===== src/rtl/rom_port_arbiter.sv =====
// Arbitrates the shared single-port ID/password ROM between two lookup requesters.
// Requester 0 does user-ID matching and requester 1 does password matching.
// Requests are served one at a time. When both ask at once, round-robin picks the winner.
// The arbiter drives the ROM address, waits out the read latency, captures the word
// and returns it to the owner with a one-cycle valid strobe.
module rom_port_arbiter #(
  parameter int unsigned ADDR_W  = 5,
  parameter int unsigned DATA_W  = 4,
  parameter int unsigned ROM_LAT = 2   // legal range 1..7
) (
  input  logic              clk,
  input  logic              rst,
  input  logic              req0,
  input  logic [ADDR_W-1:0] addr0,
  input  logic              req1,
  input  logic [ADDR_W-1:0] addr1,
  output logic [ADDR_W-1:0] rom_addr,
  input  logic [DATA_W-1:0] rom_q,
  output logic              gnt0,
  output logic              gnt1,
  output logic [DATA_W-1:0] rdata,
  output logic              rvalid0,
  output logic              rvalid1,
  output logic              busy
);

  localparam logic [2:0] CntLast = 3'(ROM_LAT - 1);

  typedef enum logic [1:0] {StIdle, StWait, StCapture} state_e;

  state_e            state_q, state_d;
  logic [2:0]        cnt_q, cnt_d;
  logic              owner_q, owner_d;
  logic              last_q, last_d;
  logic [ADDR_W-1:0] rom_addr_q, rom_addr_d;
  logic              gnt0_q, gnt0_d;
  logic              gnt1_q, gnt1_d;
  logic [DATA_W-1:0] rdata_q, rdata_d;
  logic              rvalid0_q, rvalid0_d;
  logic              rvalid1_q, rvalid1_d;
  logic              busy_q, busy_d;

  // Winner when in idle: on a tie, the requester that did not own the ROM last time.
  logic win;
  logic req_own;
  assign win     = (req0 & req1) ? ~last_q : req1;
  assign req_own = owner_q ? req1 : req0;

  // Next-state and registered-output logic for the grant/wait/capture sequence.
  always_comb begin
    state_d    = state_q;
    cnt_d      = cnt_q;
    owner_d    = owner_q;
    last_d     = last_q;
    rom_addr_d = rom_addr_q;
    gnt0_d     = gnt0_q;
    gnt1_d     = gnt1_q;
    rdata_d    = rdata_q;
    rvalid0_d  = 1'b0;
    rvalid1_d  = 1'b0;
    busy_d     = busy_q;
    unique case (state_q)
      StIdle: begin
        if (req0 || req1) begin
          rom_addr_d = win ? addr1 : addr0;
          gnt0_d     = ~win;
          gnt1_d     = win;
          owner_d    = win;
          last_d     = win;
          cnt_d      = 3'd0;
          busy_d     = 1'b1;
          state_d    = StWait;
        end
      end
      StWait: begin
        cnt_d = cnt_q + 3'd1;
        if (cnt_q == CntLast) begin
          state_d = StCapture;
        end
      end
      StCapture: begin
        // An owner that dropped its request has abandoned it: no data, no strobe.
        if (req_own) begin
          rdata_d   = rom_q;
          rvalid0_d = ~owner_q;
          rvalid1_d = owner_q;
        end
        gnt0_d  = 1'b0;
        gnt1_d  = 1'b0;
        busy_d  = 1'b0;
        state_d = StIdle;
      end
      default: begin
        state_d = StIdle;
      end
    endcase
  end

  // State register with synchronous active-low reset. Reset favours requester 0 first.
  always_ff @(posedge clk) begin
    if (!rst) begin
      state_q    <= StIdle;
      cnt_q      <= 3'd0;
      owner_q    <= 1'b0;
      last_q     <= 1'b1;
      rom_addr_q <= '0;
      gnt0_q     <= 1'b0;
      gnt1_q     <= 1'b0;
      rdata_q    <= '0;
      rvalid0_q  <= 1'b0;
      rvalid1_q  <= 1'b0;
      busy_q     <= 1'b0;
    end else begin
      state_q    <= state_d;
      cnt_q      <= cnt_d;
      owner_q    <= owner_d;
      last_q     <= last_d;
      rom_addr_q <= rom_addr_d;
      gnt0_q     <= gnt0_d;
      gnt1_q     <= gnt1_d;
      rdata_q    <= rdata_d;
      rvalid0_q  <= rvalid0_d;
      rvalid1_q  <= rvalid1_d;
      busy_q     <= busy_d;
    end
  end

  assign rom_addr = rom_addr_q;
  assign gnt0     = gnt0_q;
  assign gnt1     = gnt1_q;
  assign rdata    = rdata_q;
  assign rvalid0  = rvalid0_q;
  assign rvalid1  = rvalid1_q;
  assign busy     = busy_q;

endmodule


===== config.mk =====
export PLATFORM = asap7
export DESIGN_NAME = rom_port_arbiter
export DESIGN_NICKNAME = d
export VERILOG_FILES = /design/src/rtl/rom_port_arbiter.sv
export SDC_FILE = /design/constraint.sdc
export NUM_CORES = 1
export LEC_CHECK = 0
export ABC_CLOCK_PERIOD_IN_PS = 140
export BUFFER_PORTS_ARGS = -buffer_cell BUFx2_ASAP7_75t_R
export CAP_MARGIN = 20
export CORE_ASPECT_RATIO = 1.1
export CORE_MARGIN = 0.5
export CORE_UTILIZATION = 40
export CORNER = BC
export DETAILED_ROUTE_END_ITERATION = 12
export GPL_TIMING_DRIVEN = 0
export PLACE_DENSITY = 0.67
export SETUP_SLACK_MARGIN = 2.0
export SYNTH_ARGS = -nofsm -noshare
export SYNTH_HDL_FRONTEND = slang
export SYNTH_SLANG_ARGS = --single-unit

===== constraint.sdc =====
# times in ps, capacitances in fF
create_clock -name clk -period 140 [get_ports clk]
set_input_delay 21 -clock clk [delete_from_list [all_inputs] [get_ports clk]]
set_output_delay 21 -clock clk [all_outputs]
set_load 2 [all_outputs]

== Yosys cells after proc, flatten, opt, wreduce, memory -nomap -nowiden ==
Cells that the tools add are included.

* Bits in registers: 21
* Word-level logic and storage cells: 45

* Equality and inequality tests: 5
* Multiplexer cells: 14
* Add/sub/neg operators: 1
* Reduce and logical (&&, ||, !) cells: 10
* Bitwise logic cells: 4

{| class="wikitable"
|+ Operators with widths
! kind !! count
|-
| AND reduction 2 bit || 5
|-
| one-hot mux 1 bit (2 select lines) || 3
|-
| one-hot mux 3 bit (2 select lines) || 1
|-
| two-way mux 1 bit || 5
|-
| two-way mux 5 bit || 1
|-
| two-way mux 2 bit || 2
|-
| inequality test 2 bit (second input constant) || 2
|-
| one-hot mux 2 bit (2 select lines) || 1
|-
| nonzero test 2 bit || 2
|-
| adder 3 x 1 -> 3 bit (second input constant) || 1
|-
| == test 3 x 1 -> 1 bit (second input constant) || 1
|-
| two-way mux 3 bit || 1
|-
| NOT 1 bit || 3
|-
| AND reduction 3 bit || 1
|-
| == test 2 x 1 -> 1 bit (second input constant) || 1
|-
| == test 2 bit (second input constant) || 1
|-
| logical NOT 2 bit || 1
|-
| bitwise AND 1 bit || 1
|-
| logical OR 1 bit || 1
|}

== Logic depth before layout (Yosys ltp) ==
Gate-level depths: netlist (run 1).

* Depth after elaboration: 5
* Mapped depth: 6

== Worst setup path after synthesis (run 1) ==
OpenSTA, ideal clock, no wires.

* Kind: flip-flop to flip-flop
* From: register state_q[1]
* To: register rom_addr_q[0], in the netlist rom_addr[0]
* Path slack: -12.9 ps
* Stages on the path, launching flop included: 6
* Setup time: 14.9 ps
* Data arrival time: 138.0 ps
* Clock period less this slack: 152.9 ps
* Data required time: 125.1 ps
* Cell sequence: DFFHQNx1 -> OA211x2 -> BUFx6f -> NOR2x1 -> AO221x1 -> AND2x4

* Word-level cells in the longest chain between the ends: 2

{| class="wikitable"
|+ Ends and longest elaborated chain
! item !! RTL line !! source
|-
| from (decl) || 31 || <nowiki>state_e state_q, state_d;</nowiki>
|-
| from (signal assigned) || 102 || <nowiki>state_q <= StIdle;</nowiki>
|-
| from (signal assigned) || 114 || <nowiki>state_q <= state_d;</nowiki>
|-
| logical NOT 2 bit || 62 || <nowiki>unique case (state_q)</nowiki>
|-
| AND reduction 2 bit (no line) || n/a ||
|-
| to (signal assigned) || 118 || <nowiki>rom_addr_q <= rom_addr_d;</nowiki>
|-
| to (decl) || 35 || <nowiki>logic [ADDR_W-1:0] rom_addr_q, rom_addr_d;</nowiki>
|}

No other way between the ends.
A chain may end at the register's enable or synchronous reset.

== Worst setup path after layout (run 1) ==
* From: register state_q[1]
* To: register rom_addr_q[2], in the netlist rom_addr[2]

The elaborated chain is that of the path after synthesis.

==> impl_metrics.csv, run 1 <==
group,metric,value,unit
die,die_h,7.30,µm
timing,fmax,6600,MHz
critical_path,cp_max_fo,7,
timing,setup_viol,12,
critical_path,regToRegSetupSlack,-12,ps
final_layout,drive_gt1_share,48.7,%
final_layout,syn2layout_area_growth,29.3,%
timing,hold_viol,0,
clocking,clock_path_buffers,2,
routing,post_drt_via_cell_ratio,5.40,
clocking,cts_tree,"done",
die,io_pins,32,
synthesis,synth.distinct_cells,18,
power,p_sw,0.133,mW
final_layout,multi_input_area,6.87,µm²
clocking,cts.sinks,21,
synthesis,ys.flop_type,"DFFHQNx1",
placement,postPlaceCellArea,17.9,µm²
global_route,first_global_vias,1050,
global_route,overflow,0,
routing,drc,0,
run,max-cap-violations,0,
final_layout,final_area,18.7,µm²
timing,clock_skew,2.23,ps
synthesis,yosys_warnings,1,
die,die_w,6.73,µm
die,rows,23,
global_route,grt_pass1_wl,420,µm
power,pwr-share-clk,22.0,%
power,p_per_area,26000,nW/µm²
critical_path,cp_cell_sequence,"OA211x2 -> BUFx6f -> NOR2x1 -> AO221x1 -> AND2x4",
critical_path,crit_path_end_kind,"flop",
routing,routedWlPerCell,1.26,µm
die,initial_core_util,41.0,%
clocking,cts-root-buf,"BUFx2",
critical_path,slowest_stage,"DFFHQNx2",
final_layout,fin_nets,169,
critical_path,startpoint_type,"flop",
timing,rsz0062_at_grt,"true",
die,die_area,49.1,µm²
critical_path,cp.required,168,ps
critical_path,cp.depth,5,
critical_path,critPathArrivalTime,180,ps
min_path,min_delay_path_depth,2,
power,p_seq_share,52.3,%
synthesis,synth_top_area_share,42.4,%
final_layout,nFillCells,196,
min_path,hold_path_end,"rvalid0",
die,core,35.2,µm²
critical_path,r2r_start,"state_q[1]",
power,internal_power,0.352,mW
clocking,clk_pin_slew,26,ps
timing,slew_headroom,86.8,%
synthesis,syn-instance-count,112,
synthesis,ys_top_cells_by_area,"DFFHQNx1 (42%), OA211x2 (7.3%), INVx1 (6.4%)",
routing,drt_wl_total,247,µm
synthesis,synth.avg_cell_area,0.129,µm²
synthesis,yosys-top-cells-count,"DFFHQNx1 (21), INVx1 (21), AO21x1 (9), OA211x2 (9), OA21x2 (9)",
power,peakVddDrop,0.0160,V
synthesis,netlist_area,14.4,µm²
critical_path,slowest_delay,55,ps
routing,num_vias,1059,
power,swShare,27.4,%
timing,fin_crit_sh,108,%
critical_path,r2r_cells,5,
final_layout,register_area,6.14,µm²
timing,period_minus_slack,152,ps
placement,dpl.hpwl,186,µm
critical_path,worstSetupPathType,"flop to flop",
clocking,htreeDepth,1,
global_route,grt_start_max_net_pins,12,
critical_path,crit_buf_inv,1,
clocking,cts_buffers,3,
timing,setup_ws,-11.6,ps
min_path,hp-class,"input pin to flop",
placement,gp_congestion,0.473,
routing,drtIter0Drc,24,
synthesis,yosysSeqAreaShare,42.4,%
timing,worst_slew_pin_slew,42.4,ps
routing,ant_nets,0,
critical_path,reg2reg_to,"rom_addr[2]",
clocking,clock_latency,34,ps
global_route,grt_usage,6.79,%
final_layout,diodes,0,
timing,slew_viol_final,0,
synthesis,ys_seq_elements,21,
min_path,min_from,"req0",
synthesis,async_flop_share,0,%
status,outcome,"finished with violations",
status,violations,"setup timing",
synthesis,syn-num-nets,130,
power,leakage,11.4,nW
critical_path,cpLargestDelayFamily,"flip-flops",
timing,hold-worst-slack,2.99,ps
power,power_frac_comb,25.7,%
routing,detail_route.first_pass.iterations,2,
placement,portBuffers,29,
synthesis,synth_top_area_cell,"DFFHQNx1",
power by group through the flow:
stage	clock (mW)	sequential, mW	combinational (mW)
after global routing	0.114	0.254	0.130
after detailed placement	0	0.262	0.118
final	0.107	0.253	0.124
after CTS	0.109	0.253	0.125
after floorplan	0	0.261	0.0917
after global placement	0	0.262	0.117
how the worst max path moves through the flow:
stage	slack, ps	end	startpoint
final	-12	rom_addr[2]	state_q[1]
after global routing	-16	rom_addr[2]	state_q[1]
after CTS	-11	rom_addr[0]	state_q[1]
after detailed placement	-15	rom_addr[0]	state_q[1]
after global placement	-14	rom_addr[2]	state_q[1]
after floorplan	-9	rom_addr[0]	state_q[1]
routing by layer:
metal	up-vias	routed length [µm]	GRT usage [%]
M7	-	0	0
M3	51	112	12.8
M6	0	0	0
M5	0	12	2.36
M4	18	20	2.42
M1	448	-	-
M2	542	101	15.6
layout by cell type (no fill, tap or decap):
cell and count:
AND2x2 5, AND2x4 5, AND3x1 3, AND4x1 3
AO21x1 9, AO221x1 4, AOI21x1 1, BUFx2 37
BUFx3 3, BUFx6f 3, DFFHQNx1 20, DFFHQNx2 1
INVx1 21, NAND2x1 3, NAND2x2 1, NOR2x1 8
NOR3x1 1, OA211x2 9, OA21x2 9, OAI21x1 2
OR3x1 2
metrics by stage:
step,power (mW),setup WS (ps),setup TNS (ps),util (%),std cells
after floorplan,0.353,-8.70,-37.1,-,112
after global placement,0.379,-14.4,-69.7,50.8,187
after detailed placement,0.380,-15.1,-76.0,50.8,187
after CTS,0.486,-10.7,-80.2,52.8,196
after global routing,0.498,-15.8,-142,53.0,196
final,0.484,-11.6,-85.0,53.0,196
cells by family (layout without fill, tap and decap cells):
family	count (synthesis)	count (layout)	synth area share, %
AOI/OAI and AO/OA	34	34	25.6
and+or+nand+nor	31	31	21.6
buffers and inverters	26	64	10.4
DFF	21	21	42.4
state kept, by name, indices dropped and copies added, names as in the netlist:
signal / flops
rom_addr: 5
gnt1: 1
rvalid1: 1
cnt_q: 3
last_q: 1
gnt0: 1
owner_q: 1
state_q: 2
busy: 1
rdata: 4
rvalid0: 1
timing repair:
action                                 4_1_cts  5_1_grt
pin swaps                                    1        2
hold buffers                                 1        0
setup buffers                                3        0
cloned                                       1        0
setup endpoints to repair                    8       17
resized for setup                            0        1
endpoints found under the hold margin        1        0
final cells by class:
cell class	count	share of cell area [%]
Tap cell	46	7.19
Inverter	21	4.92
Multi-Input combinational cell	65	36.8
Buffer	5	3.13
Clock buffer	4	1.56
Timing Repair Buffer	34	13.5
Sequential cell	21	32.9
No activity file was read; power rests on OpenSTA's default activity.
==> run 2, diff against run 1 <==
--- a/config.mk
+++ b/config.mk
@@ -9,12 +9,13 @@
 export BUFFER_PORTS_ARGS = -buffer_cell BUFx2_ASAP7_75t_R
 export CAP_MARGIN = 20
 export CORE_ASPECT_RATIO = 1.1
-export CORE_MARGIN = 0.5
+export CORE_MARGIN = 1.2
 export CORE_UTILIZATION = 40
 export CORNER = BC
 export DETAILED_ROUTE_END_ITERATION = 12
 export GPL_TIMING_DRIVEN = 0
 export PLACE_DENSITY = 0.67
+export RECOVER_POWER = 50
 export SETUP_SLACK_MARGIN = 2.0
 export SYNTH_ARGS = -nofsm -noshare
 export SYNTH_HDL_FRONTEND = slang
==> run 2 against run 1 <==
Against the previous run: the flow still finishes with violations (setup timing); clock power barely moved; hold slack improved by 0.92 ps; global-route usage fell by 2.0 points; fmax rose by 2.5%; routed wire length rose by 14%; sequential share of layout area fell by 0.25 points; worst setup slack improved by 3.8 ps; combinational power barely moved; critical endpoint is now rom_addr[3]; largest cell class unchanged.
==> impl_metrics.csv, run 2 (synthesis results as in run 1) <==
group,metric,value,unit
status,outcome,"finished with violations",
status,violations,"setup timing",
min_path,hp-class,"input pin to flop",
die,rows,22,
min_path,min_from,"req0",
final_layout,drive_gt1_share,49.7,%
critical_path,startpoint_type,"flop",
clocking,clock_path_buffers,2,
global_route,first_global_vias,1046,
clocking,cts_tree,"done",
clocking,clock_latency,35,ps
critical_path,cp.required,168,ps
global_route,grt_pass1_wl,447,µm
clocking,clk_pin_slew,26,ps
critical_path,worstSetupPathType,"flop to flop",
timing,period_minus_slack,148,ps
routing,routedWlPerCell,1.45,µm
placement,gp_congestion,0.455,
power,leakage,11.7,nW
global_route,overflow,0,
die,io_pins,32,
timing,setup_viol,6,
routing,m3_length,127,µm
critical_path,r2r_cells,5,
timing,rsz0062_at_grt,"true",
clocking,cts.sinks,21,
global_route,grt_start_max_net_pins,12,
die,die_w,8.13,µm
timing,hold_viol,0,
routing,drtIter0Drc,17,
die,core,33.7,µm²
placement,dpl.hpwl,212,µm
routing,drt_wl_total,282,µm
final_layout,final_common_cell,"BUFx2",
timing,setup_ws,-7.82,ps
placement,dp.cells,185,
min_path,min_delay_path_depth,2,
min_path,hold_path_end,"rvalid0",
critical_path,cp_max_fo,7,
die,die_area,70.7,µm²
routing,num_vias,1095,
routing,detail_route.first_pass.iterations,3,
clocking,htreeDepth,1,
critical_path,crit_path_end_kind,"flop",
routing,m2_length,112,µm
routing,drc,0,
timing,clock_skew,2.95,ps
final_layout,instances_no_fill,195,
critical_path,r2r_start,"state_q[0]",
final_layout,syn2layout_area_growth,30.3,%
routing,top_layer_used,"M5",
clocking,cts-root-buf,"BUFx2",
critical_path,critPathArrivalTime,175,ps
power,p_per_area,25900,nW/µm²
clocking,cts_buffers,3,
power,peakVddDrop,0.0141,V
die,initial_core_util,42.9,%
run,max-cap-violations,0,
timing,slew_headroom,87.1,%
placement,portBuffers,29,
timing,slew_viol_final,0,
final_layout,largest_register_ffs,5,
timing,hold-worst-slack,3.91,ps
critical_path,reg2reg_to,"rom_addr[3]",
global_route,grt_usage,4.81,%
final_layout,diodes,0,
routing,wl_m4,23,µm
timing,worst_slew_pin_slew,41.3,ps
final_layout,fin_nets,170,
timing,fin_crit_sh,106,%
timing,fmax,6770,MHz
routing,ant_nets,0,
final_layout,final_cell_mix,"BUFx2 (37), INVx1 (21), DFFHQNx1 (20)",
critical_path,regToRegSetupSlack,-8,ps
die,die_h,8.70,µm
routing,post_drt_via_cell_ratio,5.62,
==> run 2: changes by cell type in the layout (fill, tap and decap cells not counted), sizes merged <==
cell,before,now
BUF,43,44
==> run 2: how the worst max path moves through the flow <==
stage | end | start
final | rom_addr[3] | state_q[0]
after global routing | rom_addr[2] | state_q[0]
after CTS | rom_addr[3] | state_q[0]
after detailed placement | rom_addr[0] | state_q[1]
after global placement | rom_addr[0] | state_q[1]
after floorplan | rom_addr[0] | state_q[1]
==> run 2: layout make-up <==
type / instances / area (µm²)
clock buffers: 4 / 0.292
plain buffers: 5 / 0.583
inverters: 21 / 0.919
flip-flops and latches: 21 / 6.14
repair buffers: 35 / 2.61
fillers: 194 / 14.9
well taps: 44 / 1.28
multi-input cells: 65 / 6.98
==> run 2: critical path: stages (launching register included) <==
cell and delay, ps:
DFFHQNx1 42, BUFx6f 16, AND2x4 15, OA211x2 27, AO221x1 25, AND2x4 14
==> run 2: through the flow <==
stage          worst slack, ps  setup TNS [ps]  instance area (µm²)  total power, mW  util (%)
5_1_grt                  -11.7           -68.5                 18.8            0.501      55.8
3_3_place_gp             -14.4           -71.3                 17.8            0.379      53.0
6_report                 -7.82           -35.7                 18.8            0.487      55.8
3_5_place_dp             -14.7           -73.3                 17.8            0.381      53.0
4_1_cts                  -8.90           -43.4                 18.5            0.485      54.8
2_1_floorplan            -8.70           -37.1                 14.4            0.353         -
==> run 2: layer usage <==
layer,track usage [%],up-vias
M2,10.4,559
M4,1.72,18
M6,0,0
M3,9.04,68
M5,2.40,0
M7,0,-
M1,-,450
==> run 2: what timing repair did <==
item	4_1_cts	5_1_grt
cloned	1	0
hold buffers	1	0
pin swaps	2	1
setup endpoints to repair	8	12
setup buffers	2	2
endpoints found under the hold margin	1	0
resized for setup	0	3
==> run 2: report_power, final <==
group	internal, mW	switching [mW]
clock network	0.0384	0.0698
registers	0.243	0.00969
logic	0.0705	0.0556
total	0.352	0.135
